This design was run with a modified .lib file in place of the original IHP SG13G2 PDK's. Gate delays, capacitances and power were changed (see the excerpt below), so these are not the results of the original IHP SG13G2. The PDK's .lef, .gds and wire RC files are unchanged.

File: config.mk
export PLATFORM = ihp-sg13g2
export DESIGN_NAME = mips_multicycle_ctrl
export DESIGN_NICKNAME = d
export VERILOG_FILES = /design/src/rtl/mips_multicycle_ctrl.sv
export SDC_FILE = /design/constraint.sdc
export NUM_CORES = 1
export LEC_CHECK = 0
export ABC_AREA = 1
export BUFFER_PORTS_ARGS = -buffer_cell sg13g2_buf_4
export CAP_MARGIN = 20
export CORE_MARGIN = 24
export CORE_UTILIZATION = 56
export CTS_CLUSTER_DIAMETER = 200
export CTS_CLUSTER_SIZE = 6
export DETAILED_ROUTE_END_ITERATION = 10
export GPL_ROUTABILITY_DRIVEN = 0
export LIB_FILES = /design/modified/sg13g2_stdcell_typ_1p20V_25C.lib
export PLACE_DENSITY = 0.91
export SLEW_MARGIN = 5
export SYNTH_ARGS = -nofsm -noshare
export SYNTH_HDL_FRONTEND = slang
export SYNTH_SLANG_ARGS = --single-unit
File: constraint.sdc
create_clock -name clk -period 3.1 [get_ports clk]
set_input_delay 0.465 -clock clk [delete_from_list [all_inputs] [get_ports clk]]
set_output_delay 0.465 -clock clk [all_outputs]
set_load 0.01 [all_outputs]
File: src/rtl/mips_multicycle_ctrl.sv
// ---------------------------------------------------------------------------
// mips_multicycle_ctrl
//
// Multicycle control sequencer for a MIPS datapath with one shared ALU and a
// unified instruction/data memory. Each instruction walks through
// FETCH / DECODE / EXEC / MEM / WB steps; memory wait states are absorbed by
// holding FETCH, MEM_READ or MEM_WRITE until mem_ready is seen.
//
// Handshake: the memory side holds mem_read/mem_write asserted and the
// request completes on the first rising edge at which mem_ready is 1. The
// controller ignores mem_ready in every other state.
//
// Ports:
//   clk, rst          clock (rising edge) and asynchronous active-low reset
//   run               start/continue; sampled only at instruction boundaries
//   opcode            IR[31:26], stable from DECODE onward
//   mem_ready         memory completes the current access this cycle
//   pc_write ..       datapath control strobes/selects (combinational from
//   pc_source         state, opcode and mem_ready)
//   state             current state code (debug)
//   instr_done        last cycle of an instruction
//   illegal_op        unknown opcode seen in DECODE
//   instr_count       retired-instruction count, wraps modulo 2^CNT_W
// ---------------------------------------------------------------------------
module mips_multicycle_ctrl #(
    parameter int CNT_W = 32
) (
    input  logic             clk,
    input  logic             rst,
    input  logic             run,
    input  logic [5:0]       opcode,
    input  logic             mem_ready,
    output logic             pc_write,
    output logic             pc_write_cond,
    output logic             bne_sel,
    output logic             iord,
    output logic             mem_read,
    output logic             mem_write,
    output logic             ir_write,
    output logic             mem_to_reg,
    output logic             reg_dst,
    output logic             reg_we,
    output logic             alu_src_a,
    output logic [1:0]       alu_src_b,
    output logic [2:0]       alu_op,
    output logic [1:0]       pc_source,
    output logic [3:0]       state,
    output logic             instr_done,
    output logic             illegal_op,
    output logic [CNT_W-1:0] instr_count
);

    typedef enum logic [3:0] {
        IDLE      = 4'd0,
        FETCH     = 4'd1,
        DECODE    = 4'd2,
        MEM_ADDR  = 4'd3,
        MEM_READ  = 4'd4,
        MEM_WB    = 4'd5,
        MEM_WRITE = 4'd6,
        R_EXEC    = 4'd7,
        R_WB      = 4'd8,
        BRANCH    = 4'd9,
        JUMP      = 4'd10,
        ADDI_EXEC = 4'd11,
        ADDI_WB   = 4'd12
    } stateT;

    localparam logic [5:0] OP_RTYPE = 6'b000000;
    localparam logic [5:0] OP_LW    = 6'b100011;
    localparam logic [5:0] OP_SW    = 6'b101011;
    localparam logic [5:0] OP_BEQ   = 6'b000100;
    localparam logic [5:0] OP_BNE   = 6'b000101;
    localparam logic [5:0] OP_J     = 6'b000010;
    localparam logic [5:0] OP_ADDI  = 6'b001000;

    stateT curState;
    stateT nextState;
    stateT boundaryState;

    assign state = curState;

    // Where to go after the last cycle of an instruction (or an illegal
    // opcode): run is only looked at here.
    assign boundaryState = run ? FETCH : IDLE;

    always_ff @(posedge clk or negedge rst) begin
        if (!rst) begin
            curState    <= IDLE;
            instr_count <= '0;
        end else begin
            curState <= nextState;
            if (instr_done) begin
                instr_count <= instr_count + CNT_W'(1);
            end
        end
    end

    always_comb begin
        nextState     = IDLE;
        pc_write      = 1'b0;
        pc_write_cond = 1'b0;
        bne_sel       = 1'b0;
        iord          = 1'b0;
        mem_read      = 1'b0;
        mem_write     = 1'b0;
        ir_write      = 1'b0;
        mem_to_reg    = 1'b0;
        reg_dst       = 1'b0;
        reg_we        = 1'b0;
        alu_src_a     = 1'b0;
        alu_src_b     = 2'b00;
        alu_op        = 3'b000;
        pc_source     = 2'b00;
        instr_done    = 1'b0;
        illegal_op    = 1'b0;

        case (curState)
            IDLE: begin
                nextState = run ? FETCH : IDLE;
            end

            FETCH: begin
                // PC + 1 is computed by the ALU every fetch cycle but only
                // committed together with the IR load once memory responds.
                mem_read  = 1'b1;
                alu_src_b = 2'b01;
                ir_write  = mem_ready;
                pc_write  = mem_ready;
                nextState = mem_ready ? DECODE : FETCH;
            end

            DECODE: begin
                // Branch target is speculatively computed into ALUOut.
                alu_src_b = 2'b11;
                case (opcode)
                    OP_RTYPE:      nextState = R_EXEC;
                    OP_LW, OP_SW:  nextState = MEM_ADDR;
                    OP_BEQ, OP_BNE: nextState = BRANCH;
                    OP_J:          nextState = JUMP;
                    OP_ADDI:       nextState = ADDI_EXEC;
                    default: begin
                        // Unknown opcode is dropped without retiring.
                        illegal_op = 1'b1;
                        nextState  = boundaryState;
                    end
                endcase
            end

            MEM_ADDR: begin
                alu_src_a = 1'b1;
                alu_src_b = 2'b10;
                nextState = (opcode == OP_LW) ? MEM_READ : MEM_WRITE;
            end

            MEM_READ: begin
                mem_read  = 1'b1;
                iord      = 1'b1;
                nextState = mem_ready ? MEM_WB : MEM_READ;
            end

            MEM_WB: begin
                reg_we     = 1'b1;
                mem_to_reg = 1'b1;
                instr_done = 1'b1;
                nextState  = boundaryState;
            end

            MEM_WRITE: begin
                // The store retires in the cycle the memory accepts it.
                mem_write  = 1'b1;
                iord       = 1'b1;
                instr_done = mem_ready;
                nextState  = mem_ready ? boundaryState : MEM_WRITE;
            end

            R_EXEC: begin
                alu_src_a = 1'b1;
                alu_op    = 3'b010;
                nextState = R_WB;
            end

            R_WB: begin
                reg_dst    = 1'b1;
                reg_we     = 1'b1;
                instr_done = 1'b1;
                nextState  = boundaryState;
            end

            BRANCH: begin
                alu_src_a     = 1'b1;
                alu_op        = 3'b001;
                pc_write_cond = 1'b1;
                pc_source     = 2'b01;
                bne_sel       = (opcode == OP_BNE);
                instr_done    = 1'b1;
                nextState     = boundaryState;
            end

            JUMP: begin
                pc_write   = 1'b1;
                pc_source  = 2'b10;
                instr_done = 1'b1;
                nextState  = boundaryState;
            end

            ADDI_EXEC: begin
                alu_src_a = 1'b1;
                alu_src_b = 2'b10;
                nextState = ADDI_WB;
            end

            ADDI_WB: begin
                reg_we     = 1'b1;
                instr_done = 1'b1;
                nextState  = boundaryState;
            end

            // Unused codes 13-15 recover to IDLE with all outputs low.
            default: begin
                nextState = IDLE;
            end
        endcase
    end

endmodule

File: ihp-sg13g2_excerpts/config.mk
# From ihp-sg13g2/config.mk (excerpt)
# A value set with ?= is a default, which the design's own settings replace.
export DONT_USE_CELLS += \
sg13g2_lgcp_1 \
sg13g2_sighold \
sg13g2_slgcp_1 \
sg13g2_dfrbp_2
export CORE_MARGIN ?= 17.5
export PLACE_DENSITY ?= 0.65
export MIN_ROUTING_LAYER    ?= Metal2
export MAX_ROUTING_LAYER    ?= Metal5
File: ihp-sg13g2_excerpts/tech.lef
# From ihp-sg13g2/lef/sg13g2_tech.lef (excerpt)
LAYER Metal2
  TYPE ROUTING ;
  DIRECTION VERTICAL ;
  PITCH 0.48 ;
  WIDTH 0.20 ;
END Metal2
LAYER Metal3
  TYPE ROUTING ;
  DIRECTION HORIZONTAL ;
  PITCH 0.42 ;
  WIDTH 0.20 ;
END Metal3
LAYER Metal4
  TYPE ROUTING ;
  DIRECTION VERTICAL ;
  PITCH 0.48 ;
  WIDTH 0.20 ;
END Metal4
LAYER Metal5
  TYPE ROUTING ;
  DIRECTION HORIZONTAL ;
  PITCH 0.42 ;
  WIDTH 0.20 ;
END Metal5
# From ihp-sg13g2/lef/sg13g2_stdcell.lef (excerpt)
SITE CoreSite
  CLASS CORE ;
  SIZE 0.48 BY 3.78 ;
END CoreSite
File: ihp-sg13g2_excerpts/setRC.tcl
# From ihp-sg13g2/setRC.tcl (excerpt)
# kohm/um and pF/um, for estimates until the routed wires are extracted.
set_layer_rc -layer Metal2 -resistance 2.53519E-03 -capacitance 1.69121E-04
set_layer_rc -layer Metal3 -resistance 1.54329E-03 -capacitance 1.82832E-04
set_layer_rc -layer Metal4 -resistance 6.31424E-04 -capacitance 1.66454E-04
set_layer_rc -layer Metal5 -resistance 6.84051E-04 -capacitance 8.57431E-05
set_wire_rc -signal -resistance 2.07259E-03 -capacitance 1.73072E-04
set_wire_rc -clock -resistance 2.48603E-03 -capacitance 1.44812E-04
File: ihp-sg13g2_excerpts/modified/cells.lib
/* Modified .lib (not the original IHP SG13G2 values) */
/* An excerpt, not the whole library; the values are the modified ones that the flow read. It holds,
   for a selection of cell families, the type with the most instances after synthesis (run 1). Some
   cells of the worst setup path after layout (run 1) are included. Delay tables are given for some
   arcs of that path, cut to the rows and columns near its slews and loads. Further tables are
   examples, with their first few index points only. Everything else is left out. */
/* /design/modified/sg13g2_stdcell_typ_1p20V_25C.lib (modified) */
library (sg13g2_stdcell_typ_1p20V_25C) {
  delay_model : table_lookup;
  capacitive_load_unit (1,pf);
  leakage_power_unit : "1pW";
  time_unit : "1ns";
  voltage_unit : "1V";
  nom_voltage : 1.2;
  power_lut_template (POWER_7x7ds1) {
    variable_1 : input_transition_time;
    variable_2 : total_output_net_capacitance;
  }
  lu_table_template (TIMING_DELAY_7x7ds1) {
    variable_1 : input_net_transition;
    variable_2 : total_output_net_capacitance;
  }
  power_lut_template (passive_POWER_7x1ds1) {
    variable_1 : input_transition_time;
  }
  cell (sg13g2_a21oi_1) {
    area : 9.072;
    cell_leakage_power : 130.504;
    pin (Y) {
      direction : "output";
      function : "!((A1*A2)+B1)";
      timing () {
        related_pin : "A1";
        timing_sense : negative_unate;
        timing_type : combinational;
        cell_rise (TIMING_DELAY_7x7ds1) {
          index_1 ("0.0186, 0.0966");
          index_2 ("0.001, 0.0234");
          values ( \
            "0.0572304, 0.218018", \
            "0.0886303, 0.257618" \
          );
        }
      }
    }
    pin (A1) {
      direction : "input";
      capacitance : 0.00289336;
    }
    pin (A2) {
      direction : "input";
      capacitance : 0.00292751;
    }
    pin (B1) {
      direction : "input";
      capacitance : 0.00276316;
    }
  }
  cell (sg13g2_and2_1) {
    area : 9.072;
    cell_leakage_power : 203.663;
    pin (X) {
      direction : "output";
      function : "(A*B)";
      timing () {
        related_pin : "A";
        timing_sense : positive_unate;
        timing_type : combinational;
        cell_rise (TIMING_DELAY_7x7ds1) {
          index_1 ("0.0186, 0.0966");
          index_2 ("0.001, 0.0234, 0.039");
          values ( \
            "0.0762421, 0.155344, 0.205603", \
            "0.11326, 0.193482, 0.243653" \
          );
        }
      }
    }
    pin (A) {
      direction : "input";
      capacitance : 0.00188149;
    }
    pin (B) {
      direction : "input";
      capacitance : 0.00187673;
    }
  }
  cell (sg13g2_buf_1) {
    area : 7.2576;
    cell_leakage_power : 114.73;
    pin (X) {
      direction : "output";
      function : "A";
      timing () {
        related_pin : "A";
        timing_sense : positive_unate;
        timing_type : combinational;
        cell_fall (TIMING_DELAY_7x7ds1) {
          index_1 ("0.0186, 0.0966");
          index_2 ("0.001, 0.0234, 0.039, 0.0648");
          values ( \
            "0.0595491, 0.121917, 0.161335, 0.22619", \
            "0.0965939, 0.160614, 0.200106, 0.265013" \
          );
        }
      }
    }
    pin (A) {
      direction : "input";
      capacitance : 0.00174281;
    }
  }
  cell (sg13g2_dfrbpq_1) {
    area : 48.9888;
    cell_leakage_power : 413.518;
    pin (Q) {
      direction : "output";
      function : "IQ";
      timing () {
        related_pin : "CLK";
        timing_sense : non_unate;
        timing_type : rising_edge;
        cell_fall (TIMING_DELAY_7x7ds1) {
          index_1 ("0.0186, 0.0966");
          index_2 ("0.001, 0.0234");
          values ( \
            "0.177428, 0.240486", \
            "0.220678, 0.283881" \
          );
        }
      }
    }
    pin (CLK) {
      direction : "input";
      capacitance : 0.00202187;
      internal_power () {
        rise_power (passive_POWER_7x1ds1) {
          index_1 ("0.0186, 0.0966, 0.174");
          values ( \
            "0.00972118, 0.00938124, 0.00940447" \
          );
        }
      }
    }
    pin (D) {
      direction : "input";
      capacitance : 0.00103632;
    }
    pin (RESET_B) {
      direction : "input";
      capacitance : 0.00371326;
    }
    ff (IQ,IQN) {
      clear : "RESET_B'";
      clocked_on : "CLK";
      next_state : "D";
    }
  }
  cell (sg13g2_inv_1) {
    area : 5.4432;
    cell_leakage_power : 95.1348;
    pin (Y) {
      direction : "output";
      function : "!(A)";
      timing () {
        related_pin : "A";
        timing_sense : negative_unate;
        timing_type : combinational;
        cell_rise (TIMING_DELAY_7x7ds1) {
          index_1 ("0.0186, 0.0966, 0.174");
          index_2 ("0.001, 0.0234, 0.039");
          values ( \
            "0.0187139, 0.0772562, 0.116605", \
            "0.0362484, 0.115915, 0.156831", \
            "0.045008, 0.146537, 0.192226" \
          );
        }
      }
      internal_power () {
        related_pin : "A";
        rise_power (POWER_7x7ds1) {
          index_1 ("0.0186, 0.0966");
          index_2 ("0.001, 0.0234, 0.039");
          values ( \
            "0.00118433, 0.00152297, 0.00151832", \
            "0.00118398, 0.00133446, 0.00139426" \
          );
        }
      }
    }
    pin (A) {
      direction : "input";
      capacitance : 0.00215059;
    }
  }
  cell (sg13g2_nand2_1) {
    area : 7.2576;
    cell_leakage_power : 55.247;
    pin (Y) {
      direction : "output";
      function : "!(A*B)";
      timing () {
        related_pin : "B";
        timing_sense : negative_unate;
        timing_type : combinational;
        cell_fall (TIMING_DELAY_7x7ds1) {
          index_1 ("0.174, 0.3294, 0.6408");
          index_2 ("0.001, 0.0234, 0.039");
          values ( \
            "0.0850669, 0.225813, 0.303602", \
            "0.106183, 0.284724, 0.372248", \
            "0.134234, 0.376389, 0.484203" \
          );
        }
      }
    }
    pin (A) {
      direction : "input";
      capacitance : 0.00204901;
    }
    pin (B) {
      direction : "input";
      capacitance : 0.00211447;
    }
  }
  cell (sg13g2_nor2_1) {
    area : 7.2576;
    cell_leakage_power : 87.8989;
    pin (Y) {
      direction : "output";
      function : "!(A+B)";
    }
    pin (A) {
      direction : "input";
      capacitance : 0.00264539;
    }
    pin (B) {
      direction : "input";
      capacitance : 0.00253958;
    }
  }
  cell (sg13g2_nor2b_1) {
    area : 9.072;
    pin (Y) {
      direction : "output";
      function : "!(A+!B_N)";
      timing () {
        related_pin : "B_N";
        timing_sense : positive_unate;
        timing_type : combinational;
        cell_rise (TIMING_DELAY_7x7ds1) {
          index_1 ("0.0186, 0.0966, 0.174");
          index_2 ("0.0234, 0.039");
          values ( \
            "0.213359, 0.307644", \
            "0.248834, 0.343409", \
            "0.271662, 0.366202" \
          );
        }
      }
    }
    pin (A) {
      direction : "input";
      capacitance : 0.00254343;
    }
    pin (B_N) {
      direction : "input";
      capacitance : 0.00197136;
    }
  }
  cell (sg13g2_o21ai_1) {
    area : 9.072;
    cell_leakage_power : 125.374;
    pin (Y) {
      direction : "output";
      function : "!((A1+A2)*B1)";
      timing () {
        related_pin : "A1";
        timing_sense : negative_unate;
        timing_type : combinational;
        cell_rise (TIMING_DELAY_7x7ds1) {
          index_1 ("0.0186, 0.0966");
          index_2 ("0.001, 0.0234");
          values ( \
            "0.0641678, 0.214682", \
            "0.0915344, 0.245791" \
          );
        }
      }
    }
    pin (A1) {
      direction : "input";
      capacitance : 0.00316926;
    }
    pin (A2) {
      direction : "input";
      capacitance : 0.00314016;
    }
    pin (B1) {
      direction : "input";
      capacitance : 0.00301705;
    }
  }
  cell (sg13g2_or2_1) {
    area : 9.072;
    cell_leakage_power : 89.6181;
    pin (X) {
      direction : "output";
      function : "(A+B)";
      timing () {
        related_pin : "A";
        timing_sense : positive_unate;
        timing_type : combinational;
        cell_rise (TIMING_DELAY_7x7ds1) {
          index_1 ("0.0186, 0.0966, 0.174");
          index_2 ("0.001, 0.0234");
          values ( \
            "0.0479117, 0.10399", \
            "0.0795008, 0.136024", \
            "0.0998725, 0.157134" \
          );
        }
      }
    }
    pin (A) {
      direction : "input";
      capacitance : 0.00237;
    }
    pin (B) {
      direction : "input";
      capacitance : 0.00220524;
    }
  }
  cell (sg13g2_tielo) {
    area : 7.2576;
    cell_leakage_power : 48.5923;
    pin (L_LO) {
      direction : "output";
      function : "0";
    }
  }
  cell (sg13g2_xnor2_1) {
    area : 14.5152;
    cell_leakage_power : 171.395;
    pin (Y) {
      direction : "output";
      function : "!(A^B)";
      timing () {
        related_pin : "A";
        timing_sense : non_unate;
        timing_type : combinational;
        cell_rise (TIMING_DELAY_7x7ds1) {
          index_1 ("0.0186, 0.0966");
          index_2 ("0.001, 0.0234, 0.039");
          values ( \
            "0.042429, 0.145404, 0.215551", \
            "0.0639115, 0.170495, 0.240926" \
          );
        }
      }
      internal_power () {
        related_pin : "B";
        rise_power (POWER_7x7ds1) {
          index_1 ("0.0186, 0.0966, 0.174");
          index_2 ("0.001, 0.0234, 0.039");
          values ( \
            "0.0046137, 0.00459453, 0.00448986", \
            "0.00441813, 0.00450957, 0.00448735", \
            "0.00442137, 0.00451765, 0.00448576" \
          );
        }
      }
    }
    pin (A) {
      direction : "input";
      capacitance : 0.00427256;
    }
    pin (B) {
      direction : "input";
      capacitance : 0.00386712;
    }
  }
}
(results with the modified .lib)
== Cells and area after synthesis (run 1), for the excerpt's cell types ==
{| class="wikitable"
|+ Instances and area
! cell type !! count !! total area (um^2)
|-
| dfrbpq_1 || 36 || 1,763.6
|-
| inv_1 || 36 || 196.0
|-
| nand2_1 || 25 || 181.4
|-
| nor2_1 || 21 || 152.4
|-
| nor2b_1 || 17 || 154.2
|-
| xnor2_1 || 16 || 232.2
|-
| o21ai_1 || 9 || 81.6
|-
| a21oi_1 || 6 || 54.4
|-
| buf_1 || 3 || 21.8
|-
| and2_1 || 1 || 9.1
|-
| or2_1 || 1 || 9.1
|-
| tielo || 1 || 7.3
|-
| other types (16) || 54 || 640.5
|-
| all cells || 226 || 3,503.6
|}

== Slew, load and delay along the final worst setup path (run 1) ==
With extracted wires. A load is pins plus wire; the timer also models wire resistance, so a delay can differ from the table's value at that load.

* Path type: reg-to-output
* Clock arrival at the launching flip-flop: 0.2362 ns

{| class="wikitable"
|+ Arc by arc
! cell type !! pins !! transitions !! input wire delay (ns) !! input transition (ns) !! fanout !! load capacitance (pF) !! cell delay (ns) !! arrival at the output (ns)
|-
| dfrbpq_1 || CLK -> Q || rise -> fall || 0.0000 || 0.0383 || 3 || 0.0088 || 0.2102 || 0.4464
|-
| buf_1 || A -> X || fall -> fall || 0.0000 || 0.0411 || 7 || 0.0332 || 0.1575 || 0.6040
|-
| nor2_2 || A -> Y || fall -> rise || 0.0005 || 0.1223 || 5 || 0.0174 || 0.1299 || 0.7344
|-
| nor2b_1 || B_N -> Y || rise -> rise || 0.0001 || 0.0996 || 6 || 0.0241 || 0.2535 || 0.9880
|-
| nand2_1 || B -> Y || rise -> fall || 0.0004 || 0.2217 || 1 || 0.0038 || 0.1109 || 1.0993
|-
| nor3_1 || B -> Y || fall -> rise || 0.0000 || 0.0660 || 2 || 0.0108 || 0.1829 || 1.2822
|-
| buf_4 || A -> X || rise -> rise || 0.0001 || 0.1810 || 1 || 0.0125 || 0.1739 || 1.4561
|}

* Arrival: 1.4563 ns
* Required time: 2.6350 ns
* Setup slack: 1.1787 ns

(results with the modified .lib)
==> metrics.txt, run 1 <==
CTS tree=built; initial antenna violation count=0; Die H=about 130 microns; Internal Dissipation=805 uW; Syn Nets=236; first-pass GRT wire length=11000 microns; cell type with the largest total area after synthesis=dfrbpq_1; pin count of the biggest net entering global routing=9; Detailed Route WL=7030 microns; switching share of total power=25.4%; skew final=0.00803 ns; Port Buf Inserts=64; Tapcell Cnt=0; Initial DRC Count=76; maximum clock frequency=roughly 0.52 GHz; Slew @ Worst Pin=0.230 ns; Max-cap violations=0; WS Path Type=reg -> out; Cells after Synth=~230; combinational group share of total power=between 20% and 30%; diode count=0; Area Overhead vs Synth=29.7%; number of global-route vias before repair=1692; total CTS buffers=9; # Post-CTS Setup Buffers=0; endpoints failing hold=0; HPWL after detailed placement=6020 microns; DR vias=between 1500 and 2000; Via density=5.32; layout cell share with drive strength beyond 1=27.9%; drt pass-1 iters=4; fin crit share=62.0%; minimum clock period=1.92 ns; Yosys cell types=28; ys flop type=dfrbpq_1; CP arrival=1.46 ns; path depth of the worst reg2reg path=12; Required @ worst endpoint=roughly 2.6 ns; status=finished, final reports clean; synth cell count leaders=dfrbpq_1, inv_1, nand2_1; Hold Crit Class=reg -> reg; final setup TNS=0 ns; Hold Path Depth=1; Syn Std Cell Area=3500 sq um; clock root buffer=buf_4; drc violations=0; startpoint types=flip-flop; Nets=313; Lkg Pwr=0.109 uW; post-synthesis sequential area ratio=50.3%; Top Ports=66; Post-Syn Area per Cell=15.5 sq um; clock share of power=15.3%; GRT Residual Overflow=0; Tot GR Track Use=6.29%; #FFs+latches synth=36; Psw=between 200 and 300 uW; core area=5950 sq um; Seq pwr share=about three fifths; wire per inst=23.1 microns; relative slew slack=90.8%; PostCTS Resize Cnt=0; max-slew violations=0; Yosys Warn Count=1; Starting Density=58.9%; die area=16200 sq um; CTS Buffer Depth=2; synth top area cells=dfrbpq_1, xnor2_1, inv_1; Synth top area share=~50%; clk slew on worst S/H paths=0.04 ns; CTS Hold Bufs=0; Die Wd=127 microns; power density cells=237 nW/um^2; H-tree depth=3; max-fanout violation count=0; post-placement cell count=292; VDD IR max=2.42 mV; Max Fanout on Critical Path=7; Crit. End Element=output port; final setup fails=0; Worst-Skew Late Latency=0.24 ns; DRT antenna net count=0; final cell count without fillers=305; RSZ-0062 raised after global routing=no; clock sink count=36; row count=20
==> worst max-delay path, stage by stage (launching register included) <==
cell	delay [ns]
dfrbpq_1	0.21
buf_1	0.16
nor2_2	0.13
nor2b_1	0.25
nand2_1	0.11
nor3_1	0.18
buf_4	0.17
==> power groups by stage <==
| stage | Combinational, uW | Sequential, uW | Clock [uW] |
|---|---|---|---|
| 4_1_cts | 286 | 635 | 170 |
| 6_report | 280 | 634 | 165 |
| 3_3_place_gp | 280 | 640 | 0 |
| 3_5_place_dp | 284 | 641 | 0 |
| 5_1_grt | 315 | 641 | 188 |
| 2_1_floorplan | 147 | 647 | 0 |
==> cells by family (layout without fill, tap and decap cells) <==
kind of cell | count (synthesis) | after routing | share of synthesized area, %
buffers and inverters | 43 | 122 | 8.91
xor gates and xnor gates | 22 | 22 | 9.11
other | 1 | 1 | 0.207
DFF | 36 | 36 | 50.3
and+or+nand+nor | 108 | 108 | 27.2
AOI/OAI and AO/OA | 16 | 16 | 4.25
==> worst paths after layout <==
kind / endpoint / slack [ns] / from
min in group asynchronous: instr_count[14] / 0.44 / rst
max in group asynchronous: state[0] / 2.19 / rst
setup / recovery: illegal_op / 1.18 / state[0]
hold / removal: instr_count[30] / 0.30 / instr_count[30]
hold reg to reg: instr_count[30] / 0.30 / instr_count[30]
setup reg to reg: instr_count[17] / 1.25 / state[0]
==> per-layer routing <==
layer	GRT usage (%)	share of wire, %	wire length (microns)
Metal5	0	0	0
Metal4	0	0.17	12
Metal3	8.64	39	2710
Metal2	17.6	61	4310
==> per-stage QoR <==
step / util, % / cell area (sq um) / worst slack, ns / hold WS [ns] / power (uW)
after floorplan: - / 3500 / 1.61 / 0.298 / 794
after global placement: 73.8 / 4390 / 1.34 / 0.281 / 920
after detailed placement: 73.8 / 4390 / 1.24 / 0.285 / 926
after CTS: 76.4 / 4550 / 1.18 / 0.300 / 1090
after global routing: 76.4 / 4550 / 1.05 / 0.318 / 1140
final: 76.4 / 4550 / 1.18 / 0.298 / 1080
==> flip-flops by register name, summed over array words and instances (netlist names) <==
signal,cells
instr_count,32
state,4
==> final cells by class <==
class / instances / area (sq um)
Sequential cell: 36 / 1760
Tie cell: 1 / 7.26
Multi-Input combinational cell: 146 / 1420
Clock inverter: 4 / 21.8
Clock buffer: 9 / 131
Fill cell: 278 / 1410
Timing Repair Buffer: 71 / 980
Inverter: 38 / 221
==> layout by cell type (no fill, tap or decap), drive strengths merged <==
master | synthesis | routed
a21o | 1 | 1
a21oi | 6 | 6
and2 | 1 | 1
buf | 5 | 80
dfrbpq | 36 | 36
inv | 38 | 42
nand2 | 27 | 27
nand2b | 2 | 2
nand3 | 14 | 14
nand3b | 1 | 1
nand4 | 7 | 7
nor2 | 24 | 24
nor2b | 19 | 19
nor3 | 11 | 11
nor4 | 1 | 1
o21ai | 9 | 9
or2 | 1 | 1
tielo | 1 | 1
xnor2 | 16 | 16
xor2 | 6 | 6
Note: power is estimated with default switching activity, not from simulation.
==> run 2: changes to the inputs <==
- CORE_UTILIZATION: 56 -> 52
- PLACE_DENSITY: 0.91 -> 0.85
- clock period: 3.1 -> 1.9 ns (I/O delays scaled with it)
(results with the modified .lib)
==> metrics.txt, run 2 (synthesized netlist as in run 1, its figures left out) <==
CP delay by family, top=simple AND/OR/NAND/NOR gates; DR vias=1649 (+1.7%); Lkg Pwr=0.140 uW (+29%); CTS Hold Bufs=0 (unchanged); total CTS buffers=9 (unchanged); Die H=130 microns (+2.4%); Worst-Skew Late Latency=0.24 ns (about the same); most frequent cells in the layout=buf_4, inv_1, dfrbpq_1, nand2_1, nor2_1; CTS Buffer Depth=2 (unchanged); maximum clock frequency=0.596 GHz; DP Area=4390 sq um (unchanged); pin count of the biggest net entering global routing=9 (unchanged); Hold Crit Class=in -> async; power density cells=385 nW/um^2 (+62%); H-tree depth=3 (unchanged); max-fanout violation count=0 (unchanged); HPWL after detailed placement=6090 microns (+1.2%); endpoints failing hold=0 (unchanged); VDD IR max=6.78 mV (+180%); diode count=0 (unchanged); clk slew on worst S/H paths=0.04 ns (about the same); Area Overhead vs Synth=30.2%; Tapcell Cnt=0 (unchanged); final cell count without fillers=307 (+0.66%); max reg flops=32 (unchanged); Initial DRC Count=86 (+13%); PostCTS Resize Cnt=0 (unchanged); max-slew violations=0 (unchanged); Port Buf Inserts=64 (unchanged); initial antenna violation count=0 (unchanged); Starting Density=53.8% (-5.1 points); CP arrival=1.79 ns (+0.33 ns); final setup TNS=0 ns (unchanged); clock sink count=36 (unchanged); drt pass-1 iters=4 (unchanged); DRT antenna net count=0 (unchanged); startpoint types=flip-flop; skew final=0.00507 ns (-0.00296 ns); CTS tree=built; Max Fanout on Critical Path=7 (unchanged); core area=6520 sq um (+9.5%); Tot GR Track Use=6.00% (-0.29 points); slowest CP cell=dfrbpq_1; Slew @ Worst Pin=0.226 ns (-0.00397 ns); GRT Residual Overflow=0 (unchanged); RSZ-0062 raised after global routing=no; fin crit share=around nine tenths; number of global-route vias before repair=1704 (+0.71%); Critical Path, Cell by Cell=inv_8 > nor2_2 > nand3_1 > nand3_1 > nand3_1 > buf_2 > nor2b_2 > nand3_1 > inv_1 > nand3_1 > nor2b_2; final setup fails=0 (unchanged); fin area=4560 sq um (+0.36%); Top Ports=66 (unchanged); minimum clock period=1.68 ns; row count=21 (+5.0%); Via density=5.37 (+1.0%); Max-cap violations=0 (unchanged); Die Wd=130 microns (+2.4%); die area=16900 sq um (+4.8%); status=finished, final reports clean; layout cell share with drive strength beyond 1=28.0% (+0.14 points); Nets=315 (+0.64%); first-pass GRT wire length=11400 microns (+4.5%); CP Buf/Inv Count=3 (+1); Top reg by flops=instr_count; Crit. End Element=flip-flop; WS Path Type=reg -> reg; clock root buffer=buf_4; post-placement cell count=292 (unchanged); cell mode on critical path=nand3_1; leading cell type in the layout, fill and taps excluded=buf_4; Required @ worst endpoint=2.01 ns (-0.62 ns); Detailed Route WL=7190 microns (+2.3%); Crit path largest cell delay=0.33 ns (+0.08 ns); wire per inst=23.4 microns (+1.6%); relative slew slack=91.0% (+0.16 points); drc violations=0 (unchanged)
run 2: cell types whose count changed in the layout (fill, tap and decap cells not counted), sizes merged:
cell  previous run  this run
buf             80        82
run 2: final timing paths:
kind,start,to,slack (ns),cells past startpoint
setup / recovery,state[1],instr_count[17],0.22,11
hold / removal,rst,instr_count[15],0.24,1
setup reg to reg,state[1],instr_count[17],0.22,11
hold reg to reg,instr_count[31],instr_count[31],0.30,1
max in group asynchronous,rst,state[3],1.15,3
min in group clk,run,state[0],0.27,3
run 2: worst reg2reg max path, stage delays in order, from the launching register on:
cell and delay [ns]:
dfrbpq_1 0.33, inv_8 0.04, nor2_2 0.10, nand3_1 0.13
nand3_1 0.16, nand3_1 0.13, buf_2 0.13, nor2b_2 0.07
nand3_1 0.15, inv_1 0.08, nand3_1 0.11, nor2b_2 0.12
run 2: metrics by stage:
stage | util, % | power, uW | setup slack (ns) | hold WS, ns
2_1_floorplan | - | 1300 | 0.407 | 0.298
4_1_cts | 69.8 | 1780 | 0.217 | 0.230
5_1_grt | 70.0 | 1870 | 0.0263 | 0.213
3_3_place_gp | 67.4 | 1510 | 0.331 | 0.286
6_report | 70.0 | 1760 | 0.222 | 0.239
3_5_place_dp | 67.4 | 1520 | 0.292 | 0.289
run 2: power by group:
group | internal (uW) | switching (uW) | total, uW
Sequential | 984 | 52.8 | 1040
Combinational | 204 | 256 | 460
Clock | 125 | 134 | 260
run 2: repair_timing:
item	CTS	global route
setup endpoints to repair	0	1
endpoints found under the hold margin	0	0
setup buffers	0	2
run 2: metal layers:
layer	vias to the layer above	global-route usage [%]	wire (microns)
Metal4	0	0	106
Metal2	728	16.6	4190
Metal5	-	0	0
Metal3	24	8.38	2900
Metal1	897	-	-
run 2: area by class of cell:
type / instances / area [sq um]
fill: 305 / 1950
sequential: 36 / 1760
multi-input combinational: 146 / 1420
timing repair buffer: 73 / 996
inverter: 38 / 221
clock buffer: 9 / 131
clock inverter: 4 / 21.8
tie: 1 / 7.26
==> run 3: changes to the inputs <==
- CORE_UTILIZATION: 52 -> 34
- PLACE_DENSITY: 0.85 -> 0.61
(results with the modified .lib)
==> metrics.txt, run 3 (synthesized netlist as in run 1, its figures left out) <==
status=finished, final reports clean; row count=26 (+24%); Worst-Skew Late Latency=0.24 ns (about the same); CTS tree=built; core area=9950 sq um (+53%); DR vias=1602 (-2.9%); Metal3 Usage GRT=7.85% (-0.53 points); VDD IR max=4.84 mV (-29%); minimum clock period=1.70 ns (+0.0257 ns); combinational group share of total power=25.7% (-0.5 points); Via density=5.24 (-2.5%); Max-cap violations=0 (unchanged); clock sink count=36 (unchanged); Max Fanout on Critical Path=7 (unchanged); H-tree depth=3 (unchanged); Seq pwr share=58.8% (-0.2 points); drc violations=0 (unchanged); fin crit share=89.7% (+1.4 points); Metal4 Track Usage GR=0% (unchanged); FILL cells=620 (+100%); drt pass-1 iters=4 (unchanged); final setup TNS=0 ns (unchanged); final core utilization=45.7% (-24 points); final setup fails=0 (unchanged); clock root buffer=buf_4; Tot GR Track Use=4.69% (-1.3 points); Slew @ Worst Pin=0.276 ns (+0.0504 ns); GRT Residual Overflow=0 (unchanged); CP arrival=1.42 ns (-0.37 ns); Die H=150 microns (+15%); Hold Crit Class=in -> async; Internal Dissipation=1310 uW (about the same); pre-CTS setup slack=0.205 ns (-0.0869 ns); Pwr Total=1770 uW (+0.65%); clk slew on worst S/H paths=0.04 ns (about the same); CTS Hold Bufs=0 (unchanged); number of global-route vias before repair=1747 (+2.5%); Metal3 WL post-DR=3430 microns (+18%); Metal2 WL=3780 microns (-9.6%); FF-to-FF Start=state[1]; Top Ports=66 (unchanged); total CTS buffers=9 (unchanged); power density cells=388 nW/um^2 (+0.85%); Initial DRC Count=93 (+8.1%); Metal2 Usage GRT=11.3% (-5.4 points); Die Wd=150 microns (+15%); clock share of power=15.5% (+0.7 points); switching share of total power=25.7% (+0.48 points); initial antenna violation count=0 (unchanged); leading cell type in the layout, fill and taps excluded=buf_4; Area Overhead vs Synth=29.9%; CTS Buffer Depth=2 (unchanged); Worst setup startpoint=state[1]; endpoints failing hold=0 (unchanged); max-fanout violation count=0 (unchanged); Required @ worst endpoint=1.62 ns (-0.39 ns); Port Buf Inserts=64 (unchanged); skew final=0.00348 ns (-0.00159 ns); Starting Density=35.2% (-19 points); wire per inst=23.7 microns (+1.2%); pin count of the biggest net entering global routing=9 (unchanged); Top reg by flops=instr_count; Nets=314 (-0.32%); most frequent cells in the layout=buf_4, inv_1, dfrbpq_1, nand2_1, nor2_1; die area=22400 sq um (+32%); max reg flops=32 (unchanged); relative slew slack=89.0% (-2.0 points); routed wl Metal4=41 microns (-61%); DRT antenna net count=0 (unchanged); startpoint types=flip-flop; grt peak-use layer=Metal2; HPWL after detailed placement=6030 microns (-1.0%); smallest setup slack after layout=0.197 ns (-0.0257 ns); diode count=0 (unchanged); Crit. End Element=output port; maximum clock frequency=0.587 GHz (-1.5%); RSZ-0062 raised after global routing=no; max-slew violations=0 (unchanged); WS Path Type=reg -> out; Lkg Pwr=0.314 uW (+120%); Psw=455 uW (+2.6%); Tapcell Cnt=0 (unchanged); Detailed Route WL=7250 microns (+0.85%); layout cell share with drive strength beyond 1=27.8% (-0.24 points); first-pass GRT wire length=11300 microns (-1.3%)
==> run 3: cell types whose count changed in the layout (fill, tap and decap cells not counted), sizes merged <==
| cell | change |
|---|---|
| buf | -1 |
==> run 3: repair_timing <==
item	in CTS	in global routing
endpoints found under the hold margin	0	0
endpoints found under the setup margin	0	2
gates resized for setup	0	0
setup buffers	0	1
==> run 3: routing by layer <==
layer   share of wire (%)  vias to the layer above
Metal5                  0                        -
Metal4               0.57                        0
Metal3                 47                       10
Metal2                 52                      704
Metal1                  -                      888
==> run 3: final cells by class <==
type	count	area, sq um	area share (%)
Sequential cell	36	1760	38.7
Clock buffer	9	131	2.87
Timing Repair Buffer	72	987	21.7
Tie cell	1	7.26	0.159
Inverter	38	221	4.86
Multi-Input combinational cell	146	1420	31.2
Clock inverter	4	21.8	0.478
==> run 3: per-stage QoR <==
stage               area (sq um)  instances  hold slack (ns)
floorplan                   3500        226            0.298
global placement            4390        292            0.282
detailed placement          4390        292            0.288
CTS                         4550        305            0.251
global route                4550        306            0.235
finish                      4550        306            0.257
==> run 3: power groups by stage <==
stage	clock network (uW)	registers [uW]	logic (uW)
after floorplan	0	1060	239
after global placement	0	1050	469
after detailed placement	0	1050	466
after CTS	284	1040	471
after global routing	316	1050	520
final	274	1040	454
==> run 3: final timing paths <==
kind	end	slack (ns)	depth (start not counted)
setup reg to reg	instr_count[10]	0.27	11
setup / recovery	illegal_op	0.20	6
min in group clk	state[0]	0.27	3
hold reg to reg	instr_count[31]	0.30	1
max in group asynchronous	state[3]	1.17	3
hold / removal	instr_count[10]	0.26	1
==> run 3: critical path, cell delays in order, from the launching register on <==
cell and delay, ns:
dfrbpq_1 0.34, inv_8 0.04, nor2_2 0.09, nor2b_1 0.26, nand2_1 0.11, nor3_1 0.17
buf_4 0.17
